[src/rtl/pixel_downloader_if.sv]
// Memory-write master and pixel-FIFO read port of the pixel downloader, bundled for connection.
interface pixel_downloader_if;
  logic [32:0]  avl_mm_addr;
  logic         avl_mm_write;
  logic [255:0] avl_mm_writedata;
  logic [31:0]  avl_mm_byteenable;
  logic         avl_mm_waitrequest;
  logic         avl_mm_writeresponsevalid;
  logic [1:0]   avl_mm_response;
  logic         pix_fifo_read;
  logic [31:0]  pix_fifo_data;
  logic         pix_fifo_empty;
  logic [9:0]   pix_fifo_usedw;

  modport master (
    output avl_mm_addr, avl_mm_write, avl_mm_writedata, avl_mm_byteenable,
    input  avl_mm_waitrequest, avl_mm_writeresponsevalid, avl_mm_response,
    output pix_fifo_read,
    input  pix_fifo_data, pix_fifo_empty, pix_fifo_usedw
  );

  modport slave (
    input  avl_mm_addr, avl_mm_write, avl_mm_writedata, avl_mm_byteenable,
    output avl_mm_waitrequest, avl_mm_writeresponsevalid, avl_mm_response,
    input  pix_fifo_read,
    output pix_fifo_data, pix_fifo_empty, pix_fifo_usedw
  );
endinterface

[src/rtl/pixel_downloader.sv]
// Write-side pixel DMA: drains 32-bit FIFO words, packs them (optionally 3->4 byte pixel
// expansion) into 256-bit beats and writes them to memory over an Avalon-MM write master.
module pixel_downloader #(
  parameter int RESP_TIMEOUT = 255
) (
  input  logic                clk,
  input  logic                rst_n,
  pixel_downloader_if.master  bus,
  input  logic                enable,
  input  logic                word_mode,
  input  logic [31:0]         base_address,
  input  logic [31:0]         total_size,
  input  logic                transform_data,
  output logic                write_error_w,
  output logic                frame_done,
  output logic                active
);

  typedef enum logic [1:0] {S_IDLE, S_COLLECT, S_WRITE, S_RESP} state_t;

  localparam logic [15:0] TIMER_LAST = 16'(RESP_TIMEOUT - 1);

  state_t        r_state;
  state_t        w_state_next;
  logic          r_enable_d;
  logic [31:0]   r_addr;
  logic [31:0]   r_base;
  logic [31:0]   r_end;
  logic          r_transform;
  logic          r_word_mode;
  logic [3:0]    r_issued;
  logic [3:0]    r_captured;
  logic          r_rd_pending;
  logic [31:0]   r_words [8];
  logic          r_err_sticky;
  logic [15:0]   r_timer;
  logic          r_frame_done;
  logic          r_write_error;

  logic [3:0]    w_n;
  logic [3:0]    w_n_idle;
  logic          w_fifo_read;
  logic          w_start;
  logic          w_advance;
  logic          w_error;
  logic [31:0]   w_addr_step;
  logic [191:0]  w_vec192;
  logic [255:0]  w_beat;

  assign w_n         = r_transform ? 4'd6 : 4'd8;
  assign w_n_idle    = transform_data ? 4'd6 : 4'd8;
  assign w_addr_step = r_addr + (r_word_mode ? 32'd8 : 32'd32);
  assign w_vec192    = {r_words[5], r_words[4], r_words[3], r_words[2], r_words[1], r_words[0]};

  // Transform mode slices the 192-bit word vector into eight 24-bit pixels, zero-padding byte 3.
  for (genvar gi = 0; gi < 8; gi++) begin : g_pack
    assign w_beat[32*gi +: 32] = r_transform ? {8'h00, w_vec192[24*gi +: 24]} : r_words[gi];
  end

  always_ff @(posedge clk or negedge rst_n) begin
    if (!rst_n) r_state <= S_IDLE;
    else        r_state <= w_state_next;
  end

  always_comb begin
    w_state_next = r_state;
    w_fifo_read  = 1'b0;
    w_start      = 1'b0;
    w_advance    = 1'b0;
    w_error      = 1'b0;
    case (r_state)
      S_IDLE: begin
        if (enable && !r_err_sticky && (bus.pix_fifo_usedw >= {6'd0, w_n_idle})) begin
          w_start      = 1'b1;
          w_state_next = S_COLLECT;
        end
      end
      S_COLLECT: begin
        w_fifo_read = (r_issued < w_n) && !bus.pix_fifo_empty;
        if (r_rd_pending && (r_captured == w_n - 4'd1)) w_state_next = S_WRITE;
      end
      S_WRITE: begin
        if (!bus.avl_mm_waitrequest) begin
          if (RESP_TIMEOUT == 0) begin
            w_advance    = 1'b1;
            w_state_next = S_IDLE;
          end else begin
            w_state_next = S_RESP;
          end
        end
      end
      S_RESP: begin
        if (bus.avl_mm_writeresponsevalid) begin
          if (bus.avl_mm_response == 2'b00) w_advance = 1'b1;
          else                              w_error   = 1'b1;
          w_state_next = S_IDLE;
        end else if (r_timer == TIMER_LAST) begin
          w_error      = 1'b1;
          w_state_next = S_IDLE;
        end
      end
      default: w_state_next = S_IDLE;
    endcase
  end

  always_ff @(posedge clk or negedge rst_n) begin
    if (!rst_n) begin
      r_enable_d    <= 1'b0;
      r_addr        <= '0;
      r_base        <= '0;
      r_end         <= '0;
      r_transform   <= 1'b0;
      r_word_mode   <= 1'b0;
      r_issued      <= '0;
      r_captured    <= '0;
      r_rd_pending  <= 1'b0;
      r_err_sticky  <= 1'b0;
      r_timer       <= '0;
      r_frame_done  <= 1'b0;
      r_write_error <= 1'b0;
      for (int i = 0; i < 8; i++) r_words[i] <= '0;
    end else begin
      r_enable_d    <= enable;
      r_rd_pending  <= w_fifo_read;
      r_frame_done  <= 1'b0;
      r_write_error <= 1'b0;

      if (w_start) begin
        r_transform <= transform_data;
        r_word_mode <= word_mode;
        r_issued    <= '0;
        r_captured  <= '0;
      end
      if (w_fifo_read) r_issued <= r_issued + 4'd1;
      // FIFO data lags the read strobe by one cycle, so capture on the delayed strobe.
      if (r_rd_pending) begin
        r_words[r_captured[2:0]] <= bus.pix_fifo_data;
        r_captured               <= r_captured + 4'd1;
      end

      if (r_state == S_RESP) r_timer <= r_timer + 16'd1;
      else                   r_timer <= '0;

      if (w_error) begin
        r_write_error <= 1'b1;
        r_err_sticky  <= 1'b1;
      end
      if (!enable) r_err_sticky <= 1'b0;

      if (enable && !r_enable_d) begin
        r_addr <= base_address;
        r_base <= base_address;
        r_end  <= base_address + total_size;
      end else if (w_advance) begin
        if (w_addr_step == r_end) begin
          r_addr       <= r_base;
          r_frame_done <= 1'b1;
        end else begin
          r_addr <= w_addr_step;
        end
      end
    end
  end

  assign bus.avl_mm_addr       = {1'b0, r_addr};
  assign bus.avl_mm_write      = (r_state == S_WRITE);
  assign bus.avl_mm_writedata  = w_beat;
  assign bus.avl_mm_byteenable = 32'hFFFF_FFFF;
  assign bus.pix_fifo_read     = w_fifo_read;
  assign write_error_w         = r_write_error;
  assign frame_done            = r_frame_done;
  assign active                = (r_state != S_IDLE);

endmodule

[src/flat_wrapper.sv]
// flat-port wrapper written by rule: the top's interface ports become plain ports
module pixel_downloader_flat 
#(
  parameter int RESP_TIMEOUT = 255
)
  (clk, rst_n, enable, word_mode, base_address, total_size, transform_data, write_error_w, frame_done, active, bus_avl_mm_addr, bus_avl_mm_write, bus_avl_mm_writedata, bus_avl_mm_byteenable, bus_avl_mm_waitrequest, bus_avl_mm_writeresponsevalid, bus_avl_mm_response, bus_pix_fifo_read, bus_pix_fifo_data, bus_pix_fifo_empty, bus_pix_fifo_usedw);
  pixel_downloader_if bus_i ();
  input  logic clk;
  input  logic rst_n;
  input  logic enable;
  input  logic word_mode;
  input  logic [31:0] base_address;
  input  logic [31:0] total_size;
  input  logic transform_data;
  output logic write_error_w;
  output logic frame_done;
  output logic active;
  output wire logic [$bits(bus_i.avl_mm_addr)-1:0] bus_avl_mm_addr;
  output wire logic [$bits(bus_i.avl_mm_write)-1:0] bus_avl_mm_write;
  output wire logic [$bits(bus_i.avl_mm_writedata)-1:0] bus_avl_mm_writedata;
  output wire logic [$bits(bus_i.avl_mm_byteenable)-1:0] bus_avl_mm_byteenable;
  input wire logic [$bits(bus_i.avl_mm_waitrequest)-1:0] bus_avl_mm_waitrequest;
  input wire logic [$bits(bus_i.avl_mm_writeresponsevalid)-1:0] bus_avl_mm_writeresponsevalid;
  input wire logic [$bits(bus_i.avl_mm_response)-1:0] bus_avl_mm_response;
  output wire logic [$bits(bus_i.pix_fifo_read)-1:0] bus_pix_fifo_read;
  input wire logic [$bits(bus_i.pix_fifo_data)-1:0] bus_pix_fifo_data;
  input wire logic [$bits(bus_i.pix_fifo_empty)-1:0] bus_pix_fifo_empty;
  input wire logic [$bits(bus_i.pix_fifo_usedw)-1:0] bus_pix_fifo_usedw;
  assign bus_avl_mm_addr = bus_i.avl_mm_addr;
  assign bus_avl_mm_write = bus_i.avl_mm_write;
  assign bus_avl_mm_writedata = bus_i.avl_mm_writedata;
  assign bus_avl_mm_byteenable = bus_i.avl_mm_byteenable;
  assign bus_i.avl_mm_waitrequest = bus_avl_mm_waitrequest;
  assign bus_i.avl_mm_writeresponsevalid = bus_avl_mm_writeresponsevalid;
  assign bus_i.avl_mm_response = bus_avl_mm_response;
  assign bus_pix_fifo_read = bus_i.pix_fifo_read;
  assign bus_i.pix_fifo_data = bus_pix_fifo_data;
  assign bus_i.pix_fifo_empty = bus_pix_fifo_empty;
  assign bus_i.pix_fifo_usedw = bus_pix_fifo_usedw;
  pixel_downloader #(.RESP_TIMEOUT(RESP_TIMEOUT)) u_core (.clk(clk), .rst_n(rst_n), .bus(bus_i), .enable(enable), .word_mode(word_mode), .base_address(base_address), .total_size(total_size), .transform_data(transform_data), .write_error_w(write_error_w), .frame_done(frame_done), .active(active));
endmodule
[config.mk]
export PLATFORM = asap7
export DESIGN_NAME = pixel_downloader_flat
export DESIGN_NICKNAME = d
export VERILOG_FILES = /design/src/rtl/pixel_downloader_if.sv /design/src/rtl/pixel_downloader.sv /design/src/flat_wrapper.sv
export SDC_FILE = /design/constraint.sdc
export NUM_CORES = 1
export LEC_CHECK = 0
export BUFFER_PORTS_ARGS = -buffer_cell BUFx4_ASAP7_75t_R
export CAP_MARGIN = 20
export CORE_UTILIZATION = 53
export CORNER = TC
export CTS_CLUSTER_DIAMETER = 10
export DETAILED_ROUTE_END_ITERATION = 7
export PLACE_DENSITY = 0.8
export SKIP_LAST_GASP = 1
export SLEW_MARGIN = 20
export SYNTH_ARGS = -nofsm -noshare
export SYNTH_HDL_FRONTEND = slang
export SYNTH_SLANG_ARGS = --single-unit
[constraint.sdc]
# times in ps, capacitances in fF
create_clock -name clk -period 450 [get_ports clk]
set_clock_uncertainty 5 [all_clocks]
set_input_delay 67.5 -clock clk [delete_from_list [all_inputs] [get_ports clk]]
set_output_delay 67.5 -clock clk [all_outputs]
set_load 2 [all_outputs]
# After elaboration in Yosys (flattened, before gate mapping)
# Index checks and enable logic that the tools add are counted.
[totals] register_bits=385
[classes] order_cmp=4 n_reduce_logical=16 n_addsub=6 n_eq_ne=11 n_mux=43 bitwise=1
[op_table] op="$mux W32" n=12
[op_table] op="$bwmux W256" n=1
[op_table] op="$demux W32 S3" n=1
[op_table] op="$add A32 B32 Y32" n=2
[op_table] op="$eq A32 B32 Y1" n=1
[op_table] op="$mux W4" n=5
[op_table] op="$add A16 B1 Y16 const B" n=1
[op_table] op="$eq A16 B8 Y1 const B" n=1
[op_table] op="$mux W1" n=16
[op_table] op="$mux W16" n=1
[op_table] op="$ge A10 B4 Y1" n=1
[op_table] op="$mux W2" n=5
[op_table] op="$add A4 B1 Y4 const B" n=2
[op_table] op="$pmux W2 S4" n=1
[op_table] op="$reduce_bool A2 Y1" n=4
[op_table] op="$logic_and A1 B1 Y1" n=6
[op_table] op="$mux W6" n=1
[op_table] op="$ne A2 B1 Y1 const B" n=3
[op_table] op="$eq A2 B2 Y1 const B" n=2
[op_table] op="$eq A4 B4 Y1" n=1
[op_table] op="$ge A4 B4 Y1 const B" n=1
[op_table] op="$logic_not A2 Y1" n=2
[op_table] op="$lt A4 B1 Y1 const B" n=1
[op_table] op="$lt A4 B4 Y1" n=1
[op_table] op="other kinds (7)" n=9

# Depth between registers and ports, before layout
# Gate-level depths: netlist of the first run.
[logic_depth] depth_word=7 ltp_mapped=13 ltp_nobuf=11

# Least setup slack after synthesis of the first run
# Ideal clock, no wire load.
[synth_timing] path_type="register to register" start="reg u_core.r_addr[11]" end="reg u_core.r_addr[11]" setup_ps=8.5 stages_incl_launch_ff=12 setup_slack_ps=-49.1 arrival_ps=485.6 n_path_buf=2 period_less_slack_ps=499.1 path_cell_list="DFFASRHQNx1 -> OR3x1 -> OR3x1 -> OR3x1 -> BUFx3 -> OA21x2 -> OR5x1 -> OR5x1 -> OR4x1 -> BUFx2 -> OA211x2 -> OR4x1"
[synth_via] elab_chain_len=5
[synth_rtl] element="start: declaration" line="pixel_downloader.sv:26" rtl="logic [31:0] r_addr;"
[synth_rtl] element="start signal: assignment" line="pixel_downloader.sv:151" rtl="r_addr <= base_address;"
[synth_rtl] element="start signal: assignment" line="pixel_downloader.sv:156" rtl="r_addr <= r_base;"
[synth_rtl] element="start signal: assignment" line="pixel_downloader.sv:159" rtl="r_addr <= w_addr_step;"
[synth_rtl] element="$add A32 B32 Y32 *" line="pixel_downloader.sv:52" rtl="assign w_addr_step = r_addr + (r_word_mode ? 32'd8 : 32'd32);"
[synth_rtl] element="$eq A32 B32 Y1" line="pixel_downloader.sv:155" rtl="if (w_addr_step == r_end) begin"
[synth_rtl] element="$mux W32 *" line="pixel_downloader.sv:155"
[synth_rtl] element="$mux W32 *" line="pixel_downloader.sv:154" rtl="end else if (w_advance) begin"
[synth_rtl] element="$mux W32 *" line="pixel_downloader.sv:150" rtl="if (enable && !r_enable_d) begin"
# Every way passes the cells marked *; elsewhere a longest branch is shown, timed or not. The select of a mux whose other input is x is not followed.
# A chain may end at the register's enable or synchronous reset.

# Worst setup path in the final report of the first run
[layout_timing] start="reg u_core.r_addr[9]" end="reg u_core.r_addr[10]"
# Same word-level chain as after synthesis.

==> results of run 1 <==
==> metal layers <==
layer	routed length (um)	vias to the layer above
M7	0	-
M6	0	0
M5	338	0
M4	1400	327
M3	4900	2491
M2	2820	14900
M1	-	9771
==> worst max-delay path: cells and delay by family, from the launching register on <==
kind                      cells  cell delay [ps]
xor gates and xnor gates      2               70
buffers and inverters         2               60
AOI/OAI and AO/OA             1               35
and+or+nand+nor               6              250
DFF                           1               65
==> worst paths after layout <==
check	start	endpoint	slack [ps]	cells after the start
min in group clk	bus_pix_fifo_data[11]	u_core.r_words[203]	4	2
max reg2reg	u_core.r_addr[9]	u_core.r_addr[10]	-49	11
max in group asynchronous	rst_n	u_core.r_base[14]	324	4
min	rst_n	u_core.r_enable_d	1	3
min reg2reg	u_core.r_base[2]	u_core.r_base[2]	50	1
max	u_core.r_addr[9]	u_core.r_addr[10]	-49	11
==> Yosys cell counts (all sizes together) (7+ instances only) <==
library cell  number  area share (%)
MAJ               30             1.1
BUF              217             4.6
AOI21             16            0.53
AO221              7            0.29
AND2             149             3.7
OR2               27            0.70
NOR3               8            0.37
NOR2             291             7.3
AND4              50             1.5
OR3               44             1.1
OAI21             13            0.43
AND3              79             2.0
DFFASRHQN        385              42
OR5                8            0.27
INV              303             3.8
AND5              12            0.40
OA21             214             6.2
NAND2            224             5.6
AOI211             7            0.35
OR4               43             1.3
OA211             35             1.2
XOR2              69             3.2
AO21             341             8.5
XNOR2             44             2.0
==> sequential cells by signal, summed over array words and instances (netlist names), 2 cells and up <==
signal	count
u_core.r_addr	32
u_core.r_base	32
u_core.r_captured	4
u_core.r_end	32
u_core.r_issued	4
u_core.r_state	2
u_core.r_timer	16
u_core.r_words	256
==> cell families after synthesis <==
kind of cell,after synthesis,share of synthesized area (%)
AOI/OAI and AO/OA,667,19.3
xor gates and xnor gates,113,5.17
adders and majority gates,31,1.18
buffers and inverters,520,8.37
DFF,385,41.6
other,2,0.0250
and+or+nand+nor,939,24.3
==> stage by stage <==
step	setup WS [ps]	TNS (ps)	instances	utilization (%)	hold slack, ps
2_1_floorplan	-40.2	-932	3073	-	41.3
4_1_cts	-38.4	-1084	3673	65.3	0.623
3_5_place_dp	-39.4	-1080	3623	63.6	50.7
3_3_place_gp	-30.0	-748	3623	63.6	50.5
5_1_grt	-48.2	-1568	3680	65.6	0.192
6_report	-49.0	-1357	3680	65.6	1.39
==> cell type report <==
type / count / share of cell area (%)
multi-input cells: 1750 / 41.1
tie cells: 418 / 4.28
inverters: 303 / 3.11
clock inverters: 11 / 0.427
well taps: 236 / 1.61
clock buffers: 28 / 1.83
repair buffers: 549 / 13.5
flip-flops and latches: 385 / 34.2
==> report_power, final <==
part / total, mW / internal (mW) / leakage (nW) / switching (mW)
Clock: 0.767 / 0.383 / 13.8 / 0.385
Sequential: 1.24 / 1.02 / 59.5 / 0.216
Combinational: 2.60 / 1.41 / 265 / 1.19
==> repair_timing <==
action / CTS / global route
hold endpoints to repair: 48 / 0
hold buffers: 5 / 0
setup buffers: 4 / 1
pin swaps: 21 / 5
cloned: 2 / 5
gates resized for setup: 7 / 12
endpoints found under the setup margin: 33 / 125
==> reports/qor.yml, run 1 <==
outcome: "complete, but fails checks"
hold_path_class: "in2async"
cts_max_path_buffers: 3
syn_inst: 2657
cp_slowest_stage_delay_ps: 65
grt_use_m3_pct: 31.4
finalCriticalPeriod_ps: 499
route.detailed.drc: 0
violations: "negative setup slack"
drive_gt1_share_pct: 34.4
layout_common_cells: "TIEHIx1, BUFx4, DFFASRHQNx1, AO21x1, INVx1"
slew_headroom_pct: 18.2
arrival_ps: 582
grt_overflow: 0
synthFlopType: "DFFASRHQNx1"
dieArea_um2: 768
drv_slew: 0
core_area_um2: 651
finalCritPeriodShare_pct: 111
drtAntennaViolNets: 0
routedWlPerCell_um: 2.57
ir_drop_mv: 5.47
fillers: 3303
crit_slowest_cell: "DFFASRHQNx1"
async_flop_share_pct: 100
busiest_layer: "M2"
die_y_um: 27.7
firstDrtPassIters: 4
vias: 27500
path_clk_slew_ps: 20
root_buffer: "BUFx8"
final_common_cell: "TIEHIx1"
grt_pass1_vias: 25000
grt_max_degree: 113
dpl_cell_area_um2: 414
ys_seq_elements: 385
cp-end-kind: "register"
grt.m2_usage_pct: 31.9
nets: 3547
areaGrowthSynthToFinish_pct: 21.8
multi_input_area_um2: 176
cts_sinks: 385
die_x_um: 27.7
hold_viol: 0
clk_latency_ps: 99
crit_fanout: 13
wl_um: 9460
power_mw: 4.60
cts_buffers: 23
setup_slack_ps: -49.0
m4_usage_pct: 3.03
drt-initial-drc-count: 797
cts_tree: "done"
ys_types: 43
io_pins: 442
ff_latch_area_um2: 146
critPathKind: "reg2reg"
grt_pass1_wl_um: 14000
dp_hpwl_um: 7100
start_util_pct: 53.8
portBuffers: 407
setup_viol: 39
cp_data_required_time_ps: 533
clock.fmax_mhz: 2000
power-per-cell-area_mw_per_mm2: 10800
post_drt_via_cell_ratio: 7.47
maxCapViolations: 0
rsz0062_at_grt: "yes"
syn-cell-area_um2: 350
antennaDiodeCount: 0
stdcell_area_um2: 427
worst_slew_pin_slew_ps: 262
gp_congestion: 0.615
syn_area_per_cell_um2: 0.132
row_count: 94
grt.total_usage_pct: 14.3
yosysSeqAreaShare_pct: 41.6
h-tree-depth: 1
p_leak_nw: 339
yosysWarnings: 1
path_cells: "OR3x1, OR4x1, OR3x2, BUFx6f, NOR3x2, XNOR2x2, XNOR2x2, OR5x1, BUFx6f, OA211x2, OR4x1"
start_kind: "register"
Power figures use the tool's default switching activity.
==> run 2: changes to the inputs <==
--- a/config.mk
+++ b/config.mk
@@ -7,11 +7,13 @@
 export LEC_CHECK = 0
 export BUFFER_PORTS_ARGS = -buffer_cell BUFx4_ASAP7_75t_R
 export CAP_MARGIN = 20
-export CORE_UTILIZATION = 53
+export CELL_PAD_IN_SITES_DETAIL_PLACEMENT = 1
+export CELL_PAD_IN_SITES_GLOBAL_PLACEMENT = 1
+export CORE_UTILIZATION = 41
 export CORNER = TC
 export CTS_CLUSTER_DIAMETER = 10
 export DETAILED_ROUTE_END_ITERATION = 7
-export PLACE_DENSITY = 0.8
+export PLACE_DENSITY_LB_ADDON = 0.1
 export SKIP_LAST_GASP = 1
 export SLEW_MARGIN = 20
 export SYNTH_ARGS = -nofsm -noshare
==> run 2 against run 1 <==
The run still ends with negative setup slack unresolved. Clock-buffer cell count up 9. Clock power up 24%. Sequential cell count unchanged. Die area up 27%. Fmax up 1.6%. Wire length up 11%. Core utilization down 13 points. Register-to-register slack better by 8 ps. Global-route usage down 1.9 points. Combinational power up 3%. Critical path type unchanged.
==> reports/qor.yml, run 2 (same netlist as run 1, synthesis figures left out) <==
path_clk_slew_ps: 20  # about the same
firstDrtPassIters: 5  # +1
dp_hpwl_um: 7710  # +8.6%
route.detailed.drc: 0  # unchanged
maxCapViolations: 0  # unchanged
ff_latch_area_um2: 146  # unchanged
layout_common_cells: "TIEHIx1, BUFx4, DFFASRHQNx1, AO21x1, INVx1"
die_x_um: 31.2  # +13%
hold_ws_ps: 7.46  # +6.07 ps
clock.fmax_mhz: 2040  # +1.6%
areaGrowthSynthToFinish_pct: 25.5
worst_slew_pin_slew_ps: 194  # -67.7 ps
regMostFlops: "u_core.r_words"
largest_reg_flops: 256  # unchanged
fin_tns_setup_ps: -1181  # +176 ps
core_area_um2: 842  # +29%
cts_sinks: 385  # unchanged
cts_max_path_buffers: 3  # unchanged
drive_gt1_share_pct: 36.9  # +2.5 points
grt_pass1_wl_um: 15100  # +8.1%
vias: 27600  # +0.53%
grt_overflow: 0  # unchanged
outcome: "complete, but fails checks"
cp_data_required_time_ps: 528  # -5 ps
finalCritPeriodShare_pct: 109  # -1.8 points
rsz0062_at_grt: "yes"
cts_tree: "done"
start_kind: "register"
finalNonFillerCells: 3803  # +3.3%
multi_input_area_um2: 178  # +1.2%
nets: 3629  # +2.3%
dieArea_um2: 976  # +27%
finalCriticalPeriod_ps: 491  # -7.91 ps
cts_buffers: 29  # +26%
arrival_ps: 569  # -13 ps
violations: "negative setup slack"
io_pins: 442  # unchanged
hold_viol: 0  # unchanged
grt_max_degree: 117  # +3.5%
antennaDiodeCount: 0  # unchanged
critPathKind: "reg2reg"
grt_pass1_vias: 25500  # +2.0%
start_util_pct: 41.6  # -12 points
fillers: 5931  # +80%
ir_drop_mv: 4.80  # -12%
portBuffers: 407  # unchanged
crit_fanout: 7  # -6
power-per-cell-area_mw_per_mm2: 11100  # +3.2%
clk_latency_ps: 107  # +8 ps
drv_slew: 0  # unchanged
hold_path_class: "in2reg"
setup_slack_ps: -41.1  # +7.91 ps
slew_headroom_pct: 39.4  # +21 points
setup_viol: 44  # +13%
routedWlPerCell_um: 2.75  # +7.2%
h-tree-depth: 1  # unchanged
drt-initial-drc-count: 738  # -7.4%
die_y_um: 31.2  # +13%
row_count: 107  # +14%
root_buffer: "BUFx8"
p_leak_nw: 353  # +4.3%
grt.total_usage_pct: 12.4  # -1.9 points
cp-end-kind: "register"
wl_um: 10500  # +11%
place_inst: 3653  # +0.83%
final_util_pct: 52.2  # -13 points
post_drt_via_cell_ratio: 7.27  # -2.7%
drtAntennaViolNets: 0  # unchanged
gp_congestion: 0.578  # -6.1%
final_common_cell: "TIEHIx1"
## run 2: changes by cell type in the layout (fill, tap and decap cells not counted), moves of 5 or more
cell,delta
BUFx6f,+8
BUFx16f,+5
NAND2x1,-27
BUFx2,+42
NAND2x2,+27
BUFx3,+26
## run 2: per-layer routing
layer	global-route usage, %	up-vias	routed length (um)
M1	-	9944	-
M2	26.9	15800	3630
M3	28.4	1592	5630
M4	2.29	322	940
M5	2.00	0	279
M6	0	0	0
M7	0	-	0
## run 2: path summary, 6_finish.rpt
path                             startpoint                 to  slack, ps  cells past startpoint
setup / recovery           u_core.r_addr[9]   u_core.r_addr[7]        -41                     11
setup reg to reg           u_core.r_addr[9]   u_core.r_addr[7]        -41                     11
hold / removal              base_address[3]   u_core.r_base[3]          7                      3
hold reg to reg            u_core.r_base[1]   u_core.r_base[1]         51                      1
min in group asynchronous             rst_n  u_core.r_base[19]         11                      4
max in group asynchronous             rst_n  u_core.r_addr[18]        236                      6
## run 2: power breakdown
part	switching, mW	total (mW)	internal, mW
Combinational	1.23	2.69	1.46
Clock	0.440	0.954	0.514
Sequential	0.219	1.24	1.02
Total	1.89	4.89	3.00
## run 2: through the flow
step | setup WS (ps) | instance area [um^2] | power [mW]
global route | -52.0 | 440 | 5.05
detailed placement | -37.3 | 414 | 3.81
finish | -41.1 | 440 | 4.89
floorplan | -40.2 | 369 | 2.93
CTS | -34.3 | 433 | 4.77
global placement | -34.7 | 414 | 3.79
## run 2: final cells by class
cell class                 count  area share, %
multi-input combinational   1751           40.4
sequential                   385           33.2
timing repair buffer         624           14.5
tie                          418           4.16
inverter                     303           3.02
clock buffer                  37           2.36
tap                          268           1.78
clock inverter                17          0.640
## run 2: timing repair
item                                    4_1_cts  5_1_grt
resized for setup                            22       50
setup buffers                                12       30
hold endpoints to repair                    220        2
gates cloned                                  4        5
hold buffers                                 44        2
pin swaps                                    17       33
endpoints found under the setup margin       64       99
## run 2: critical path, cell delays in order (launching register included)
cell	delay, ps
DFFASRHQNx1	61
OR3x1	42
OR4x1	44
OR3x2	46
OR3x1	37
BUFx3	24
NAND3x2	18
AND5x1	41
AND5x2	58
BUFx2	39
AND4x1	33
OR4x1	18
==> run 3: changes to the inputs <==
--- a/config.mk
+++ b/config.mk
@@ -14,6 +14,7 @@
 export CTS_CLUSTER_DIAMETER = 10
 export DETAILED_ROUTE_END_ITERATION = 7
 export PLACE_DENSITY_LB_ADDON = 0.1
+export SKIP_CTS_REPAIR_TIMING = 1
 export SKIP_LAST_GASP = 1
 export SLEW_MARGIN = 20
 export SYNTH_ARGS = -nofsm -noshare
==> run 3 against run 2 <==
The run still ends with negative setup slack unresolved. Critical path depth unchanged. Register-to-register slack hardly changed. Total power fell by 0.98%. Core utilization down 0.32 points. Clock-buffer cell count unchanged. Largest cell class unchanged. Largest power group unchanged. Highest routed layer unchanged.
==> reports/qor.yml, run 3 (same netlist as run 1, synthesis figures left out) <==
outcome: "complete, but fails checks"
violations: "negative setup slack"
post_drt_via_cell_ratio: 7.25  # -0.30%
row_count: 107  # unchanged
clk_latency_ps: 106  # about the same
setup_viol: 33  # -25%
cts_buffers: 29  # unchanged
grt_overflow: 0  # unchanged
routedWlPerCell_um: 2.75  # -0.30%
cp_data_required_time_ps: 520  # -8 ps
gp_congestion: 0.578  # unchanged
rsz0062_at_grt: "yes"
grt_pass1_wl_um: 14900  # -1.4%
core_area_um2: 842  # unchanged
intPower_mw: 2.97  # -0.80%
clock.fmax_mhz: 2040  # +0.19%
power.net_switching_mw: 1.87  # -1.3%
hold_path_class: "in2reg"
route.detailed.drc: 0  # unchanged
fillers: 5926  # -0.084%
finalNonFillerCells: 3791  # -0.32%
cts_max_path_buffers: 3  # unchanged
grt.total_usage_pct: 12.2  # -0.19 points
nets: 3617  # -0.33%
final_common_cell: "TIEHIx1"
p_seq_share_pct: 25.5  # about the same
drv_slew: 0  # unchanged
power-per-cell-area_mw_per_mm2: 11100  # -0.36%
h-tree-depth: 1  # unchanged
critPathKind: "reg2reg"
start_kind: "register"
drive_gt1_share_pct: 36.2  # -0.73 points
regMostFlops: "u_core.r_words"
wl_um: 10400  # -0.61%
place_inst: 3653  # unchanged
ir_drop_mv: 4.84  # +1.0%
path_clk_slew_ps: 20  # about the same
p_leak_nw: 350  # -0.92%
cp-end-kind: "register"
crit_fanout: 8  # +1
arrival_ps: 560  # -9 ps
switching_share_pct: 38.6  # -0.11 points
firstDrtPassIters: 6  # +1
worst_slew_pin_slew_ps: 204  # +9.91 ps
io_pins: 442  # unchanged
slew_headroom_pct: 36.3  # -3.1 points
grt_pass1_vias: 25100  # -1.5%
dp_hpwl_um: 7710  # unchanged
root_buffer: "BUFx8"
cts_tree: "done"
final_util_pct: 51.9  # -0.32 points
setup_slack_ps: -40.2  # +0.946 ps
vias: 27500  # -0.61%
hold_viol: 0  # unchanged
start_util_pct: 41.6  # unchanged
finalCritPeriodShare_pct: 109  # -0.21 points
largest_reg_flops: 256  # unchanged
ff_latch_area_um2: 146  # unchanged
drt-initial-drc-count: 662  # -10%
antennaDiodeCount: 0  # unchanged
cts_sinks: 385  # unchanged
areaGrowthSynthToFinish_pct: 24.7
p_comb_share_pct: 54.8  # -0.3 points
layout_common_cells: "TIEHIx1, BUFx4, DFFASRHQNx1, AO21x1, INVx1"
grt_max_degree: 117  # unchanged
die_y_um: 31.2  # unchanged
dieArea_um2: 976  # unchanged
portBuffers: 407  # unchanged
maxCapViolations: 0  # unchanged
multi_input_area_um2: 176  # -0.72%
drtAntennaViolNets: 0  # unchanged
finalCriticalPeriod_ps: 490  # -0.946 ps
die_x_um: 31.2  # unchanged
power_frac_clock_pct: 19.7  # +0.2 points
-- run 3: final timing paths --
path	slack [ps]	startpoint	cells after the start	endpoint
max	-40	u_core.r_addr[9]	11	u_core.r_addr[24]
min	7	base_address[3]	3	u_core.r_base[3]
max reg2reg	-40	u_core.r_addr[9]	11	u_core.r_addr[24]
min reg2reg	51	u_core.r_base[1]	1	u_core.r_base[1]
max in group asynchronous	263	rst_n	5	u_core.r_words[211]
min in group asynchronous	14	rst_n	4	u_core.r_end[19]
-- run 3: worst max-delay path, cell delays in order, from the launching register on --
cell,delay (ps)
DFFASRHQNx1,62
OR3x1,41
OR4x1,44
OR3x2,46
OR3x1,37
BUFx3,24
NAND3x1,19
AND5x1,44
AND5x2,57
BUFx6f,28
AND4x1,32
OR3x1,18
-- run 3: area by class of cell --
class / instances / area share [%]
Multi-Input combinational cell: 1751 / 40.3
Sequential cell: 385 / 33.4
Timing Repair Buffer: 612 / 14.2
Tie cell: 418 / 4.18
Inverter: 303 / 3.04
Clock buffer: 37 / 2.37
Tap cell: 268 / 1.79
Clock inverter: 17 / 0.644
-- run 3: routing by layer --
metal	global-route usage [%]	share of wire (%)	up-vias	routed length, um
M1	-	-	9921	-
M2	26.8	35	15700	3620
M3	27.8	54	1572	5580
M4	2.24	9.0	307	936
M5	1.92	2.6	0	274
M6	0	0	0	0
M7	0	0	-	0
-- run 3: metrics by stage --
| stage | hold slack, ps | setup WS [ps] | setup TNS (ps) | power, mW | cell area, um^2 |
|---|---|---|---|---|---|
| CTS | -46.2 | -47.2 | -1546 | 4.76 | 428 |
| global route | 1.33 | -53.9 | -1716 | 5.01 | 437 |
| detailed placement | 51.3 | -37.3 | -985 | 3.81 | 414 |
| floorplan | 41.3 | -40.2 | -932 | 2.93 | 369 |
| finish | 7.02 | -40.2 | -1108 | 4.84 | 437 |
| global placement | 50.4 | -34.7 | -900 | 3.79 | 414 |
-- run 3: power groups by stage --
stage | Combinational [mW] | Clock, mW | Sequential, mW
CTS | 2.57 | 0.959 | 1.23
finish | 2.65 | 0.953 | 1.24
floorplan | 1.72 | 0 | 1.21
global placement | 2.54 | 0 | 1.25
global route | 2.76 | 0.993 | 1.25
detailed placement | 2.56 | 0 | 1.25
